==> src/rtl/uart_tx.sv <==
// UART transmitter: start bit, NB_DATA data bits LSB first, stop bit lasting SB_TICK s_ticks.
// Define UART_TX_PARITY_EN to add an even-parity bit between the data bits and the stop bit.
module uart_tx #(
  parameter int unsigned NB_DATA = 8,
  parameter int unsigned SB_TICK = 16
) (
  input  logic               clk,
  input  logic               reset,
  input  logic               tx_start,
  input  logic               s_tick,
  input  logic [NB_DATA-1:0] tx_data,
  output logic               tx_done_tick,
  output logic               tx_busy,
  output logic               tx
);

  // Tick counter must cover both the 16-tick bit period and the SB_TICK stop period.
  localparam int unsigned TW = ($clog2(SB_TICK) > 4) ? $clog2(SB_TICK) : 4;
  localparam int unsigned BW = (NB_DATA > 1) ? $clog2(NB_DATA) : 1;
  localparam logic [TW-1:0] TICK_LAST = TW'(15);
  localparam logic [TW-1:0] STOP_LAST = TW'(SB_TICK - 1);
  localparam logic [BW-1:0] BIT_LAST  = BW'(NB_DATA - 1);

  typedef enum logic [2:0] {
    ST_IDLE   = 3'd0,
    ST_START  = 3'd1,
    ST_DATA   = 3'd2,
    ST_STOP   = 3'd3
`ifdef UART_TX_PARITY_EN
    , ST_PARITY = 3'd4
`endif
  } state_e;

  state_e               state_q, state_d;
  logic [TW-1:0]        tick_q, tick_d;
  logic [BW-1:0]        bit_q, bit_d;
  logic [NB_DATA-1:0]   sreg_q, sreg_d;
  logic                 tx_q, tx_d;
  logic                 done_q, done_d;
  logic                 busy_q, busy_d;
`ifdef UART_TX_PARITY_EN
  logic                 parity_q, parity_d;
`endif

  always_ff @(posedge clk or negedge reset) begin
    if (!reset) begin
      state_q  <= ST_IDLE;
      tick_q   <= '0;
      bit_q    <= '0;
      sreg_q   <= '0;
      tx_q     <= 1'b1;
      done_q   <= 1'b0;
      busy_q   <= 1'b0;
`ifdef UART_TX_PARITY_EN
      parity_q <= 1'b0;
`endif
    end else begin
      state_q  <= state_d;
      tick_q   <= tick_d;
      bit_q    <= bit_d;
      sreg_q   <= sreg_d;
      tx_q     <= tx_d;
      done_q   <= done_d;
      busy_q   <= busy_d;
`ifdef UART_TX_PARITY_EN
      parity_q <= parity_d;
`endif
    end
  end

  always_comb begin
    state_d  = state_q;
    tick_d   = tick_q;
    bit_d    = bit_q;
    sreg_d   = sreg_q;
`ifdef UART_TX_PARITY_EN
    parity_d = parity_q;
`endif
    case (state_q)
      ST_IDLE: begin
        if (tx_start) begin
          sreg_d   = tx_data;
          tick_d   = '0;
          state_d  = ST_START;
`ifdef UART_TX_PARITY_EN
          parity_d = ^tx_data;
`endif
        end
      end
      ST_START: begin
        if (s_tick) begin
          if (tick_q == TICK_LAST) begin
            tick_d  = '0;
            bit_d   = '0;
            state_d = ST_DATA;
          end else begin
            tick_d = tick_q + TW'(1);
          end
        end
      end
      ST_DATA: begin
        if (s_tick) begin
          if (tick_q == TICK_LAST) begin
            tick_d = '0;
            sreg_d = sreg_q >> 1;
            bit_d  = bit_q + BW'(1);
            if (bit_q == BIT_LAST) begin
`ifdef UART_TX_PARITY_EN
              state_d = ST_PARITY;
`else
              state_d = ST_STOP;
`endif
            end
          end else begin
            tick_d = tick_q + TW'(1);
          end
        end
      end
`ifdef UART_TX_PARITY_EN
      ST_PARITY: begin
        if (s_tick) begin
          if (tick_q == TICK_LAST) begin
            tick_d  = '0;
            state_d = ST_STOP;
          end else begin
            tick_d = tick_q + TW'(1);
          end
        end
      end
`endif
      ST_STOP: begin
        if (s_tick) begin
          if (tick_q == STOP_LAST) begin
            tick_d  = '0;
            state_d = ST_IDLE;
          end else begin
            tick_d = tick_q + TW'(1);
          end
        end
      end
      default: state_d = ST_IDLE;
    endcase
  end

  // Outputs are registered from the next state so tx changes on the same edge as the state.
  always_comb begin
    tx_d   = 1'b1;
    busy_d = (state_d != ST_IDLE);
    done_d = (state_q == ST_STOP) && s_tick && (tick_q == STOP_LAST);
    case (state_d)
      ST_START:  tx_d = 1'b0;
      ST_DATA:   tx_d = sreg_d[0];
`ifdef UART_TX_PARITY_EN
      ST_PARITY: tx_d = parity_d;
`endif
      default:   tx_d = 1'b1;
    endcase
  end

  assign tx           = tx_q;
  assign tx_done_tick = done_q;
  assign tx_busy      = busy_q;

endmodule

==> config.mk <==
export PLATFORM = ihp-sg13g2
export DESIGN_NAME = uart_tx
export DESIGN_NICKNAME = d
export VERILOG_FILES = /design/src/rtl/uart_tx.sv
export SDC_FILE = /design/constraint.sdc
export NUM_CORES = 1
export LEC_CHECK = 0
export BUFFER_PORTS_ARGS = -buffer_cell sg13g2_buf_2
export CAP_MARGIN = 20
export CORE_AREA = 20 20 83 86
export DETAILED_ROUTE_END_ITERATION = 8
export DIE_AREA = 0 0 103 106
export PLACE_DENSITY_LB_ADDON = 0.1
export SYNTH_ARGS = -nofsm -noshare
export SYNTH_HDL_FRONTEND = slang
export SYNTH_SLANG_ARGS = --single-unit
export TNS_END_PERCENT = 1
==> constraint.sdc <==
create_clock -name clk -period 2.35 [get_ports clk]
set_clock_uncertainty 0.15 [all_clocks]
set_input_delay 0.235 -clock clk [delete_from_list [all_inputs] [get_ports clk]]
set_output_delay 0.235 -clock clk [all_outputs]
set_load 0.02 [all_outputs]
==> ihp-sg13g2_excerpts/config.mk <==
# Some lines of ihp-sg13g2/config.mk
# A value set with ?= is a default, which the design's own settings replace.
export DONT_USE_CELLS += \
sg13g2_lgcp_1 \
sg13g2_sighold \
sg13g2_slgcp_1 \
sg13g2_dfrbp_2
export IO_PLACER_V ?= Metal2
export IO_PLACER_H ?= Metal3
export CORE_MARGIN ?= 17.5
export PLACE_DENSITY ?= 0.65
export MIN_ROUTING_LAYER    ?= Metal2
export MAX_ROUTING_LAYER    ?= Metal5
==> ihp-sg13g2_excerpts/tech.lef <==
# Some lines of ihp-sg13g2/lef/sg13g2_tech.lef
LAYER Metal2
  TYPE ROUTING ;
  DIRECTION VERTICAL ;
  PITCH 0.48 ;
  WIDTH 0.20 ;
END Metal2
LAYER Metal3
  TYPE ROUTING ;
  DIRECTION HORIZONTAL ;
  PITCH 0.42 ;
  WIDTH 0.20 ;
END Metal3
LAYER Metal4
  TYPE ROUTING ;
  DIRECTION VERTICAL ;
  PITCH 0.48 ;
  WIDTH 0.20 ;
END Metal4
LAYER Metal5
  TYPE ROUTING ;
  DIRECTION HORIZONTAL ;
  PITCH 0.42 ;
  WIDTH 0.20 ;
END Metal5
# Some lines of ihp-sg13g2/lef/sg13g2_stdcell.lef
SITE CoreSite
  CLASS CORE ;
  SIZE 0.48 BY 3.78 ;
END CoreSite
==> ihp-sg13g2_excerpts/setRC.tcl <==
# Some lines of ihp-sg13g2/setRC.tcl
# Resistance in kohm and capacitance in pF, per um of wire. Final timing uses extracted values instead.
set_layer_rc -layer Metal2 -resistance 2.53519E-03 -capacitance 1.69121E-04
set_layer_rc -layer Metal3 -resistance 1.54329E-03 -capacitance 1.82832E-04
set_layer_rc -layer Metal4 -resistance 6.31424E-04 -capacitance 1.66454E-04
set_layer_rc -layer Metal5 -resistance 6.84051E-04 -capacitance 8.57431E-05
set_wire_rc -signal -resistance 2.07259E-03 -capacitance 1.73072E-04
set_wire_rc -clock -resistance 2.48603E-03 -capacitance 1.44812E-04
==> ihp-sg13g2_excerpts/cells.lib <==
/* An excerpt, not the whole library; the values are those that the flow read. Cells: for some kinds
   of gate, the type with the most total area after synthesis (run 1). Some cells of the worst setup
   path after synthesis (run 1) are included. Some of that path's arcs have their delay table, with
   only the index points near the path's slews and loads. Where several tables fit an arc's edges,
   the slowest sets its delay; tables that set no delay on this path are left out. The other tables
   are samples, cut to their first index points. Other cells, attributes and tables are omitted. */
/* ihp-sg13g2/lib/sg13g2_stdcell_typ_1p20V_25C.lib */
library (sg13g2_stdcell_typ_1p20V_25C) {
  delay_model : table_lookup;
  capacitive_load_unit (1,pf);
  leakage_power_unit : "1pW";
  time_unit : "1ns";
  voltage_unit : "1V";
  nom_temperature : 25;
  nom_voltage : 1.2;
  operating_conditions (sg13g2_stdcell_typ_1p20V_25C) {
    process : 1;
    temperature : 25;
    voltage : 1.2;
  }
  lu_table_template (TIMING_DELAY_7x7ds1) {
    variable_1 : input_net_transition;
    variable_2 : total_output_net_capacitance;
  }
  power_lut_template (passive_POWER_7x1ds1) {
    variable_1 : input_transition_time;
  }
  cell (sg13g2_a221oi_1) {
    area : 14.5152;
    pin (Y) {
      direction : "output";
      function : "!((A1*A2)+(B1*B2)+C1)";
      timing () {
        related_pin : "A2";
        timing_sense : negative_unate;
        timing_type : combinational;
        when : "(A1 * B1 * !B2 * !C1)";
        cell_rise (TIMING_DELAY_7x7ds1) {
          index_1 ("0.0186, 0.0966");
          index_2 ("0.001, 0.0234, 0.039");
          values ( \
            "0.118621, 0.318279, 0.455509", \
            "0.148888, 0.349803, 0.48724" \
          );
        }
      }
    }
    pin (A1) {
      direction : "input";
      capacitance : 0.00296655;
      rise_capacitance : 0.00294125;
      fall_capacitance : 0.00299185;
    }
    pin (A2) {
      direction : "input";
      capacitance : 0.00300247;
      rise_capacitance : 0.00305076;
      fall_capacitance : 0.00295419;
    }
    pin (B1) {
      direction : "input";
      capacitance : 0.00292453;
      rise_capacitance : 0.00291621;
      fall_capacitance : 0.00293285;
    }
    pin (B2) {
      direction : "input";
      capacitance : 0.00302059;
      rise_capacitance : 0.00308525;
      fall_capacitance : 0.00295594;
    }
    pin (C1) {
      direction : "input";
      capacitance : 0.0028559;
      rise_capacitance : 0.00293337;
      fall_capacitance : 0.00277843;
    }
  }
  cell (sg13g2_dfrbpq_1) {
    area : 48.9888;
    cell_leakage_power : 510.516;
    pin (Q) {
      direction : "output";
      function : "IQ";
      timing () {
        related_pin : "CLK";
        timing_sense : non_unate;
        timing_type : rising_edge;
        cell_fall (TIMING_DELAY_7x7ds1) {
          index_1 ("0.0186, 0.0966, 0.174");
          index_2 ("0.001, 0.0234");
          values ( \
            "0.154285, 0.209118", \
            "0.191894, 0.246853", \
            "0.217177, 0.272107" \
          );
        }
      }
    }
    pin (CLK) {
      direction : "input";
      capacitance : 0.00276968;
      rise_capacitance : 0.00296935;
      fall_capacitance : 0.00253673;
      internal_power () {
        rise_power (passive_POWER_7x1ds1) {
          index_1 ("0.0186, 0.0966, 0.174");
          values ( \
            "0.0110468, 0.0106605, 0.0106869" \
          );
        }
      }
    }
    pin (D) {
      direction : "input";
      capacitance : 0.00141962;
      rise_capacitance : 0.00140953;
      fall_capacitance : 0.00142972;
    }
    pin (RESET_B) {
      direction : "input";
      capacitance : 0.00508666;
      rise_capacitance : 0.00509659;
      fall_capacitance : 0.00507838;
    }
    ff (IQ,IQN) {
      clear : "RESET_B'";
      clocked_on : "CLK";
      next_state : "D";
    }
  }
  cell (sg13g2_nand2_1) {
    area : 7.2576;
    cell_leakage_power : 81.2456;
    pin (Y) {
      direction : "output";
      function : "!(A*B)";
    }
    pin (A) {
      direction : "input";
      capacitance : 0.00288593;
      rise_capacitance : 0.00292764;
      fall_capacitance : 0.00284422;
    }
    pin (B) {
      direction : "input";
      capacitance : 0.00297812;
      rise_capacitance : 0.00309603;
      fall_capacitance : 0.0028602;
    }
  }
  cell (sg13g2_nand3b_1) {
    area : 12.7008;
    pin (Y) {
      direction : "output";
      function : "!(!A_N*B*C)";
      timing () {
        related_pin : "A_N";
        timing_sense : positive_unate;
        timing_type : combinational;
        cell_fall (TIMING_DELAY_7x7ds1) {
          index_1 ("0.0186, 0.0966");
          index_2 ("0.001, 0.0234");
          values ( \
            "0.0761481, 0.214057", \
            "0.107709, 0.245637" \
          );
        }
      }
    }
    pin (A_N) {
      direction : "input";
      capacitance : 0.00222256;
      rise_capacitance : 0.00225252;
      fall_capacitance : 0.00219259;
    }
    pin (B) {
      direction : "input";
      capacitance : 0.00297309;
      rise_capacitance : 0.00307879;
      fall_capacitance : 0.00286738;
    }
    pin (C) {
      direction : "input";
      capacitance : 0.00298984;
      rise_capacitance : 0.00311115;
      fall_capacitance : 0.00286853;
    }
  }
  cell (sg13g2_o21ai_1) {
    area : 9.072;
    cell_leakage_power : 126.64;
    pin (Y) {
      direction : "output";
      function : "!((A1+A2)*B1)";
    }
    pin (A1) {
      direction : "input";
      capacitance : 0.00337155;
      rise_capacitance : 0.00346418;
      fall_capacitance : 0.00327892;
    }
    pin (A2) {
      direction : "input";
      capacitance : 0.0033406;
      rise_capacitance : 0.00352754;
      fall_capacitance : 0.00315366;
    }
    pin (B1) {
      direction : "input";
      capacitance : 0.00320963;
      rise_capacitance : 0.00329962;
      fall_capacitance : 0.00311964;
    }
  }
  cell (sg13g2_or2_1) {
    area : 9.072;
    pin (X) {
      direction : "output";
      function : "(A+B)";
      timing () {
        related_pin : "B";
        timing_sense : positive_unate;
        timing_type : combinational;
        cell_fall (TIMING_DELAY_7x7ds1) {
          index_1 ("0.0186, 0.0966, 0.174, 0.3294");
          index_2 ("0.001, 0.0234");
          values ( \
            "0.0860163, 0.150795", \
            "0.117977, 0.183621", \
            "0.140645, 0.207804", \
            "0.173712, 0.24389" \
          );
        }
      }
    }
    pin (A) {
      direction : "input";
      capacitance : 0.00246875;
      rise_capacitance : 0.0024593;
      fall_capacitance : 0.00247819;
    }
    pin (B) {
      direction : "input";
      capacitance : 0.00229712;
      rise_capacitance : 0.00234896;
      fall_capacitance : 0.00224527;
    }
  }
}
# Use of the excerpt's cells after synthesis (run 1)
# synth_cells_by_type
cell	n	total_area_um2
dfrbpq_1	20	979.8
o21ai_1	13	117.9
nand2_1	16	116.1
a221oi_1	2	29.0
or2_1	2	18.1
nand3b_1	1	12.7
other types (18)	55	571.2
all cells	109	1844.9

# Cell delays on the worst setup path before layout (run 1)
# Ideal clock, no wire load.
# synth_launch
path_kind	register to register
launch_clock_arrival_ns	0.0000
# synth_path_arcs
cell	pins	edges	input_transition_ns	output_load_pF	cell_delay_ns	out_arrival_ns
dfrbpq_1	CLK to Q	rise to fall	0.0000	0.0222	0.1972	0.1972
buf_16	A to X	fall to fall	0.0753	0.0301	0.0953	0.2926
nand3b_1	A_N to Y	fall to fall	0.0235	0.0105	0.1368	0.4293
or2_1	B to X	fall to fall	0.1161	0.0059	0.1380	0.5673
a221oi_1	B2 to Y	fall to rise	0.0386	0.0094	0.1895	0.7568
o21ai_1	A2 to Y	rise to fall	0.1855	0.0030	0.0873	0.8441
a221oi_1	A2 to Y	fall to rise	0.0492	0.0014	0.1342	0.9783
# synth_capture
arrival_time_ns	0.9783
t_required_ns	2.0621
slack_ns	1.0839

==> results.py, run 1 <==
metrics = {
    "critical_path": {
        "start_kind": "register",
        "rr_worst_depth": 5,
        "critPathArrivalTime_ns": 1.27,
        "cp_max_fo": 6,
        "criticalPathCategory": "reg -> reg",
        "required_ns": 2.26,
        "cp-end-kind": "register",
    },
    "yosys": {
        "synth_seq_cells": 20,
        "yosysUniqueCellTypes": 24,
        "syn_nets": 121,
        "syn_inst": 109,
        "ys_warn_count": 1,
        "syn_avg_cell_area_um2": 16.9,
        "syn-cell-area_um2": 1850,
        "yosysSeqAreaShare": 0.531,
    },
    "pwr": {
        "powerDensity_nw_per_um2": 481,
        "p_total_mw": 0.940,
        "peakVddDrop_v": 0.0103,
        "leakagePower_nw": 119,
    },
    "route": {
        "initialDrtViolationCount": 20,
        "wl_um": 2880,
        "route.detailed.drc": 0,
        "detail_route.wl_per_cell_um": 22.2,
        "drt_pass1_iterations": 4,
        "antenna_left": 0,
        "post_drt_via_cell_ratio": 6.25,
        "route.vias.total": 813,
    },
    "clock_network": {
        "cts_buffer_depth": 2,
        "htreeDepth": 2,
        "cts_resized": 0,
        "insertion_delay_ns": 0.19,
        "cts_hold_buf": 0,
        "cts_tree": "done",
        "cts_root_buf": "buf_2",
        "post-cts-setup-buffer-count": 0,
        "cts_buffers": 5,
        "clock-sinks": 20,
        "path_clk_slew_ns": 0.06,
    },
    "finish": {
        "ff_latch_area_um2": 980,
        "finalNetCount": 144,
        "antenna_cells": 0,
        "multi_input_area_um2": 717,
        "layout-drive-gt1-share": 0.169,
        "layout_commonest_cell": "dfrbpq_1",
        "areaGrowthSynthToFinish_pct": 5.90,
        "final_cell_mix": "20 x dfrbpq_1, 19 x buf_2, 16 x nand2_1, 13 x o21ai_1, 9 x inv_1",
        "fill_cells": 237,
    },
    "floorplan": {
        "die_w_um": 103,
        "start_util": 0.489,
        "num_rows": 16,
        "die-area_um2": 10900,
        "dieHeight_um": 106,
        "taps": 0,
        "ios": 15,
        "core_area_um2": 3770,
    },
    "timing": {
        "tightest_slew_ns": 0.310,
        "rsz0062_at_grt": "no",
        "drv_fanout": 0,
        "post-route-min-period_ns": 1.36,
        "slew_violations": 0,
        "tns_ns": 0,
        "slew_headroom": 0.876,
        "setup_viol": 0,
        "fin_crit_sh": 0.579,
        "fmax_ghz": 0.735,
        "hold_viol_final": 0,
        "whs_ns": 0.0663,
    },
    "run": {
        "cap_violations": 0,
    },
    "global_routing": {
        "grt_pass1_wl_um": 4690,
        "antenna_found_initial": 0,
        "grt_use_total": 0.0403,
        "grt_max_degree": 9,
        "grt_overflow": 0,
        "grt_pass1_vias": 818,
    },
    "placement": {
        "dp_hpwl_um": 2180,
        "port_buffers": 14,
        "gp_congestion": 0.488,
    },
    "worst_hold_path": {
        "hp-class": "in -> reg",
        "min_path_cells": 3,
    },
    "outcome": {
        "status": "finished, final reports clean",
    },
}
logic make-up after synthesis:
logic type | count (synthesis) | synth area share
AND/OR/NAND/NOR | 44 | 0.202
buffers and inverters | 12 | 0.0806
AO/OA/AOI/OAI | 30 | 0.161
XOR/XNOR | 2 | 0.0157
flip-flops | 20 | 0.531
multiplexers | 1 | 0.00983
per-layer routing:
| layer | up-vias | global-route usage | wire length, um |
|---|---|---|---|
| Metal1 | 434 | - | - |
| Metal2 | 368 | 0.103 | 1490 |
| Metal3 | 11 | 0.0635 | 1340 |
| Metal4 | 0 | 0 | 54 |
| Metal5 | - | 0 | 0 |
path summary, 6_finish.rpt:
kind                                        from                    end  slack, ns
max reg2reg                tick_q[0]$_DFFE_PN0P_           tx$_DFF_PN1_       0.99
min reg2reg                sreg_q[2]$_DFFE_PN0P_  sreg_q[2]$_DFFE_PN0P_       0.14
max                        tick_q[0]$_DFFE_PN0P_           tx$_DFF_PN1_       0.99
max in group asynchronous                  reset   bit_q[2]$_DFFE_PN0P_       1.40
min                                   tx_data[7]  sreg_q[7]$_DFFE_PN0P_       0.07
min in group asynchronous                  reset  tick_q[3]$_DFFE_PN0P_       0.13
through the flow:
stage	utilization	setup WS [ns]	area [um^2]	std cells
2_1_floorplan	-	1.08	1850	109
3_3_place_gp	0.506	0.979	1910	125
3_5_place_dp	0.506	0.939	1910	125
4_1_cts	0.518	0.989	1950	130
5_1_grt	0.518	0.844	1950	130
6_report	0.518	0.990	1950	130
critical path: stages, from the launching register on:
cell	delay (ns)
dfrbpq_1	0.25
nand4_1	0.21
or2_1	0.17
a221oi_1	0.22
o21ai_1	0.09
a221oi_1	0.14
layout make-up:
cell class / instances / share of cell area
Timing Repair Buffer: 19 / 0.0836
Clock buffer: 5 / 0.0232
Multi-Input combinational cell: 77 / 0.367
Inverter: 9 / 0.0251
Sequential cell: 20 / 0.501
synth_stat cells:
library cell  count  area share
dfrbpq_1         20        0.53
nand2_1          16       0.063
o21ai_1          13       0.064
inv_1             9       0.027
a22oi_1           8       0.047
nor2_1            8       0.031
a21oi_1           7       0.034
nand3_1           4       0.020
nor3_1            4       0.020
a221oi_1          2       0.016
buf_16            2       0.049
nand2b_1          2      0.0098
nor2_2            2       0.012
or2_1             2      0.0098
and2_1            1      0.0049
and4_1            1      0.0079
buf_2             1      0.0049
mux2_1            1      0.0098
nand2_2           1      0.0059
nand3b_1          1      0.0069
nand4_1           1      0.0059
nor2b_1           1      0.0049
xnor2_1           1      0.0079
xor2_1            1      0.0079
state kept, by name, indices dropped and copies added (netlist names):
| register | count |
|---|---|
| state_q | 2 |
| tx_done_tick | 1 |
| tx | 1 |
| sreg_q | 8 |
| tick_q | 4 |
| bit_q | 3 |
| tx_busy | 1 |
power breakdown:
| group | internal, mW | switching, mW |
|---|---|---|
| Clock | 0.0423 | 0.0686 |
| Sequential | 0.595 | 0.0531 |
| Combinational | 0.0747 | 0.107 |
| Total | 0.712 | 0.228 |
Power figures use the tool's default switching activity.
==> run 2: changes to the inputs <==
--- a/config.mk
+++ b/config.mk
@@ -5,6 +5,7 @@
 export SDC_FILE = /design/constraint.sdc
 export NUM_CORES = 1
 export LEC_CHECK = 0
+export ABC_AREA = 1
 export BUFFER_PORTS_ARGS = -buffer_cell sg13g2_buf_2
 export CAP_MARGIN = 20
 export CORE_AREA = 20 20 83 86
==> constraint.sdc (replaced) <==
create_clock -name clk -period 1.4 [get_ports clk]
set_clock_uncertainty 0.15 [all_clocks]
set_input_delay 0.14 -clock clk [delete_from_list [all_inputs] [get_ports clk]]
set_output_delay 0.14 -clock clk [all_outputs]
set_load 0.02 [all_outputs]
==> results.py, run 2 <==
metrics = {
    "finish": {
        "largest-register": "sreg_q",
        "largest_reg_flops": 8,
        "fill_cells": 235,
        "antenna_cells": 0,
        "ff_latch_area_um2": 980,
        "top_regs": "sreg_q: 8 flops, tick_q: 4 flops, bit_q: 3 flops",
        "areaGrowthSynthToFinish_pct": 14.5,
        "multi_input_area_um2": 606,
        "final_cell_mix": "22 x inv_1, 20 x dfrbpq_1, 19 x buf_2, 14 x nand2_1, 12 x o21ai_1",
        "layout_commonest_cell": "inv_1",
        "fin_cells": 137,
        "layout-drive-gt1-share": 0.182,
        "finalNetCount": 151,
    },
    "route": {
        "post_drt_via_cell_ratio": 5.35,
        "antenna_left": 0,
        "route.vias.total": 733,
        "route.detailed.drc": 0,
        "drt_pass1_iterations": 4,
        "wl_um": 2670,
        "initialDrtViolationCount": 38,
        "detail_route.wl_per_cell_um": 19.5,
    },
    "floorplan": {
        "num_rows": 16,
        "start_util": 0.454,
        "ios": 15,
        "core_area_um2": 3770,
        "die-area_um2": 10900,
        "dieHeight_um": 106,
        "taps": 0,
        "die_w_um": 103,
    },
    "yosys": {
        "synth_common_cells": "22 x inv_1, 20 x dfrbpq_1, 14 x nand2_1",
        "synth.area.top_cells": "dfrbpq_1 57%, inv_1 7.0%, o21ai_1 6.4%, nand2_1 5.9%, nand3_1 4.8%",
        "syn_nets": 122,
        "synth_largest_area_cell": "dfrbpq_1",
        "yosys.cell_count.top_type": "inv_1",
        "syn_avg_cell_area_um2": 15.6,
        "ys_warn_count": 1,
        "yosysSeqAreaShare": 0.572,
        "synth_top_area_frac": 0.572,
        "syn-cell-area_um2": 1710,
        "syn_inst": 110,
        "synth_seq_cells": 20,
        "ys.flop_type": "dfrbpq_1",
        "yosysUniqueCellTypes": 18,
    },
    "timing": {
        "tightest_slew_ns": 0.231,
        "fmax_ghz": 0.769,
        "drv_fanout": 0,
        "post-route-min-period_ns": 1.30,
        "whs_ns": 0.0106,
        "setup_viol": 0,
        "slew_headroom": 0.908,
        "fin_crit_sh": 0.929,
        "hold_viol_final": 0,
        "slew_violations": 0,
    },
    "clock_network": {
        "clock-sinks": 20,
        "insertion_delay_ns": 0.19,
        "cts_tree": "done",
        "htreeDepth": 2,
        "cts_buffer_depth": 2,
        "cts_buffers": 5,
        "cts_resized": 0,
        "path_clk_slew_ns": 0.06,
        "cts_root_buf": "buf_2",
    },
    "critical_path": {
        "criticalPathCategory": "reg -> reg",
        "r2r-start": "tick_q[0]$_DFFE_PN0P_",
        "max_stage_delay_ns": 0.24,
        "critPathArrivalTime_ns": 1.21,
        "critical_path.cell_chain": "nand2_2, nor3_2, nand3_1, inv_1, a22oi_1, o21ai_1",
        "cp-end-kind": "register",
        "start_kind": "register",
        "cp-startpoint": "tick_q[0]$_DFFE_PN0P_",
        "cp_max_fo": 7,
        "required_ns": 1.31,
        "slowest_stage": "dfrbpq_1",
    },
    "global_routing": {
        "grt_max_degree": 9,
        "top_usage_layer": "Metal2",
        "metal4_usage": 0,
        "grt_use_total": 0.0397,
        "grt_util_metal3": 0.0655,
        "antenna_found_initial": 0,
        "grt_overflow": 0,
        "grt_pass1_wl_um": 4590,
        "metal2_usage": 0.0979,
        "grt_pass1_vias": 805,
    },
    "pwr": {
        "switching_share": 0.244,
        "pwr-share-seq": 0.675,
        "clkPwrFrac": 0.104,
        "power_frac_comb": 0.221,
        "p_sw_mw": 0.428,
        "peakVddDrop_v": 0.0194,
        "powerDensity_nw_per_um2": 894,
        "internal-power_mw": 1.33,
        "leakagePower_nw": 119,
    },
    "placement": {
        "gp_congestion": 0.479,
        "dp.cells": 127,
        "dp_hpwl_um": 2060,
        "port_buffers": 14,
    },
    "worst_hold_path": {
        "hp-class": "in -> async",
    },
    "run": {
        "cap_violations": 0,
    },
    "outcome": {
        "status": "finished, final reports clean",
    },
}
## run 2: what timing repair did
action | in CTS | in global routing
setup buffers | 0 | 3
hold buffers | 2 | 0
endpoints found under the setup margin | 0 | 2
endpoints found under the hold margin | 2 | 0
## run 2: layout make-up
class                      instances  area share
timing repair buffer              22       0.104
multi-input combinational         67       0.309
inverter                          23      0.0648
clock buffer                       5      0.0231
sequential                        20       0.500
## run 2: layer usage
| metal | vias up | wire length (um) |
|---|---|---|
| Metal1 | 425 | - |
| Metal2 | 304 | 1410 |
| Metal3 | 4 | 1250 |
| Metal4 | 0 | 8 |
| Metal5 | - | 0 |
## run 2: critical path: cells and delay by family (launching register included)
kind / cells / cell delay [ns]
buffers and inverters: 1 / 0.19
AO/OA/AOI/OAI: 2 / 0.17
AND/OR/NAND/NOR: 3 / 0.43
flip-flops: 1 / 0.24
## run 2: cell families (layout without fill, tap and decap cells)
group	count (synthesis)	in the layout	synth area share
flip-flops	20	20	0.572
buffers and inverters	23	50	0.0742
XOR/XNOR	1	1	0.00848
AO/OA/AOI/OAI	23	23	0.128
AND/OR/NAND/NOR	43	43	0.217
## run 2: final timing paths
| check | to | slack (ns) | depth (start not counted) |
|---|---|---|---|
| min in group clk | sreg_q[3]$_DFFE_PN0P_ | 0.01 | 3 |
| max in group asynchronous | tx$_DFF_PN1_ | 0.79 | 2 |
| worst max-delay path | sreg_q[5]$_DFFE_PN0P_ | 0.1 | 6 |
| worst min register to register | bit_q[2]$_DFFE_PN0P_ | 0.15 | 2 |
| worst min-delay path | bit_q[0]$_DFFE_PN0P_ | 0.01 | 1 |
| worst max register to register | sreg_q[5]$_DFFE_PN0P_ | 0.1 | 6 |
## run 2: metrics by stage
| step | instance area (um^2) | utilization | worst slack, ns | power, mW | TNS (ns) |
|---|---|---|---|---|---|
| 4_1_cts | 1940 | 0.514 | 0.135 | 1.76 | 0 |
| 3_3_place_gp | 1860 | 0.493 | 0.184 | 1.57 | 0 |
| 2_1_floorplan | 1710 | - | 0.333 | 1.46 | 0 |
| 3_5_place_dp | 1860 | 0.493 | 0.159 | 1.58 | 0 |
| 5_1_grt | 1960 | 0.520 | -0.0295 | 1.86 | -0.0858 |
| 6_report | 1960 | 0.520 | 0.0999 | 1.75 | 0 |
## run 2: power by group through the flow
| stage | Combinational (mW) | Sequential, mW | Clock (mW) |
|---|---|---|---|
| 4_1_cts | 0.386 | 1.19 | 0.188 |
| 3_3_place_gp | 0.372 | 1.19 | 0 |
| 6_report | 0.387 | 1.18 | 0.182 |
| 3_5_place_dp | 0.382 | 1.20 | 0 |
| 5_1_grt | 0.443 | 1.21 | 0.207 |
| 2_1_floorplan | 0.276 | 1.18 | 0 |
==> run 3: changes to the inputs <==
==> constraint.sdc (replaced) <==
create_clock -name clk -period 1.4 [get_ports clk]
set_clock_uncertainty 0.15 [all_clocks]
set_input_delay 0.21 -clock clk [delete_from_list [all_inputs] [get_ports clk]]
set_output_delay 0.21 -clock clk [all_outputs]
set_load 0.02 [all_outputs]
==> results.py, run 3 (synthesis gave the netlist of run 2 again) <==
metrics = {
    "timing": {
        "worst_slack_ns": 0.133,
        "setup_viol": 0,
        "slew_headroom": 0.907,
        "whs_ns": 0.0365,
        "rsz0062_at_grt": "no",
        "tightest_slew_ns": 0.232,
        "tns_ns": 0,
        "post-route-min-period_ns": 1.27,
        "hold_viol_final": 0,
        "fin_crit_sh": 0.905,
        "drv_fanout": 0,
        "fmax_ghz": 0.789,
        "slew_violations": 0,
    },
    "pwr": {
        "peakVddDrop_v": 0.00540,
        "internal-power_mw": 1.32,
        "pwr-share-seq": 0.678,
        "powerDensity_nw_per_um2": 918,
        "switching_share": 0.246,
        "clkPwrFrac": 0.106,
        "leakagePower_nw": 122,
        "power_frac_comb": 0.217,
        "p_sw_mw": 0.431,
    },
    "run": {
        "cap_violations": 0,
    },
    "clock_network": {
        "cts_resized": 0,
        "cts_buffer_depth": 2,
        "path_clk_slew_ns": 0.06,
        "clock-sinks": 20,
        "post-cts-setup-buffer-count": 0,
        "cts_hold_buf": 0,
        "cts_tree": "done",
        "cts_root_buf": "buf_2",
        "insertion_delay_ns": 0.19,
        "cts_buffers": 5,
        "htreeDepth": 2,
    },
    "floorplan": {
        "num_rows": 16,
        "dieHeight_um": 106,
        "start_util": 0.454,
        "die_w_um": 103,
        "core_area_um2": 3770,
        "taps": 0,
        "die-area_um2": 10900,
        "ios": 15,
    },
    "route": {
        "route.detailed.drc": 0,
        "wl_metal4_um": 33,
        "initialDrtViolationCount": 17,
        "detail_route.wl_per_cell_um": 20.5,
        "route.vias.total": 747,
        "antenna_left": 0,
        "post_drt_via_cell_ratio": 5.66,
        "wl_um": 2710,
        "wl_metal2_um": 1380,
        "metal3_length_um": 1290,
        "drt_pass1_iterations": 4,
    },
    "finish": {
        "fill_cells": 232,
        "areaGrowthSynthToFinish_pct": 11.3,
        "layout_commonest_cell": "inv_1",
        "finalNetCount": 146,
        "ff_latch_area_um2": 980,
        "fin_cells": 132,
        "largest-register": "sreg_q",
        "largest_reg_flops": 8,
        "layout-drive-gt1-share": 0.189,
        "multi_input_area_um2": 606,
        "antenna_cells": 0,
        "final_cell_mix": "22 x inv_1, 20 x dfrbpq_1, 19 x buf_2, 14 x nand2_1, 12 x o21ai_1",
        "top_regs": "sreg_q: 8 flops, tick_q: 4 flops, bit_q: 3 flops",
    },
    "critical_path": {
        "cp_max_fo": 8,
        "slowest_stage": "dfrbpq_1",
        "r2r_setup_slack_ns": 0.13,
        "critical_path.cell_chain": "nand2_2, nor3_2, nand3_1, nand2_2, nor2b_1, nor2_2, nand2_1, nand2_1",
        "required_ns": 1.33,
        "path_buf_inv": 0,
        "cp-end-kind": "register",
        "r2r-start": "tick_q[0]$_DFFE_PN0P_",
        "criticalPathCategory": "reg -> reg",
        "crit_family": "simple AND/OR/NAND/NOR gates",
        "start_kind": "register",
        "cp-startpoint": "tick_q[0]$_DFFE_PN0P_",
        "max_stage_delay_ns": 0.23,
        "critPathArrivalTime_ns": 1.19,
    },
    "worst_hold_path": {
        "hp-class": "in -> reg",
        "holdCritStartpoint": "tx_data[7]",
    },
    "outcome": {
        "status": "finished, final reports clean",
    },
    "placement": {
        "dp.cells": 127,
        "gp_congestion": 0.480,
        "port_buffers": 14,
        "dp_slack_ns": 0.158,
        "dp_hpwl_um": 2140,
    },
    "global_routing": {
        "grt_max_degree": 9,
        "grt_pass1_wl_um": 4530,
        "grt_use_total": 0.0398,
        "antenna_found_initial": 0,
        "grt_overflow": 0,
        "grt_pass1_vias": 767,
    },
}
run 3: changes by cell type in the layout (fill, tap and decap cells not counted):
| cell | previous run | this run |
|---|---|---|
| dlygate4sd3_1 | 2 | 0 |
| buf_1 | 6 | 3 |
run 3: routing by layer:
layer / GRT usage / vias to the layer above / share of wire
Metal2: 0.0943 / 325 / 0.51
Metal4: 0 / 0 / 0.012
Metal5: 0 / - / 0
Metal3: 0.0685 / 6 / 0.48
Metal1: - / 416 / -
run 3: layout make-up:
class / count / area share
flip-flops and latches: 20 / 0.514
multi-input cells: 67 / 0.318
repair buffers: 17 / 0.0780
inverters: 23 / 0.0666
clock buffers: 5 / 0.0238
run 3: path summary, 6_finish.rpt:
kind | to | cells past startpoint
worst max-delay path | tx$_DFF_PN1_ | 8
min in group asynchronous | sreg_q[0]$_DFF_PN0_ | 1
worst min register to register | sreg_q[6]$_DFFE_PN0P_ | 2
max in group asynchronous | tick_q[3]$_DFFE_PN0P_ | 2
worst max register to register | tx$_DFF_PN1_ | 8
worst min-delay path | sreg_q[7]$_DFFE_PN0P_ | 3
run 3: stage by stage:
step / instance area, um^2 / power [mW] / utilization
6_report: 1910 / 1.75 / 0.505
5_1_grt: 1910 / 1.86 / 0.505
4_1_cts: 1910 / 1.76 / 0.505
3_5_place_dp: 1860 / 1.58 / 0.493
3_3_place_gp: 1860 / 1.57 / 0.493
2_1_floorplan: 1710 / 1.46 / -
run 3: tightest hold or removal path: cells and delay by family:
family                 cells  cell delay [ns]
buffers and inverters      1             0.06
and+or+nand+nor            1             0.04
AOI/OAI and AO/OA          1             0.04
run 3: power by group through the flow:
stage / Clock (mW) / Combinational [mW] / Sequential, mW
floorplan: 0 / 0.276 / 1.18
global placement: 0 / 0.374 / 1.19
detailed placement: 0 / 0.385 / 1.20
CTS: 0.191 / 0.387 / 1.19
global route: 0.216 / 0.436 / 1.21
finish: 0.185 / 0.379 / 1.19
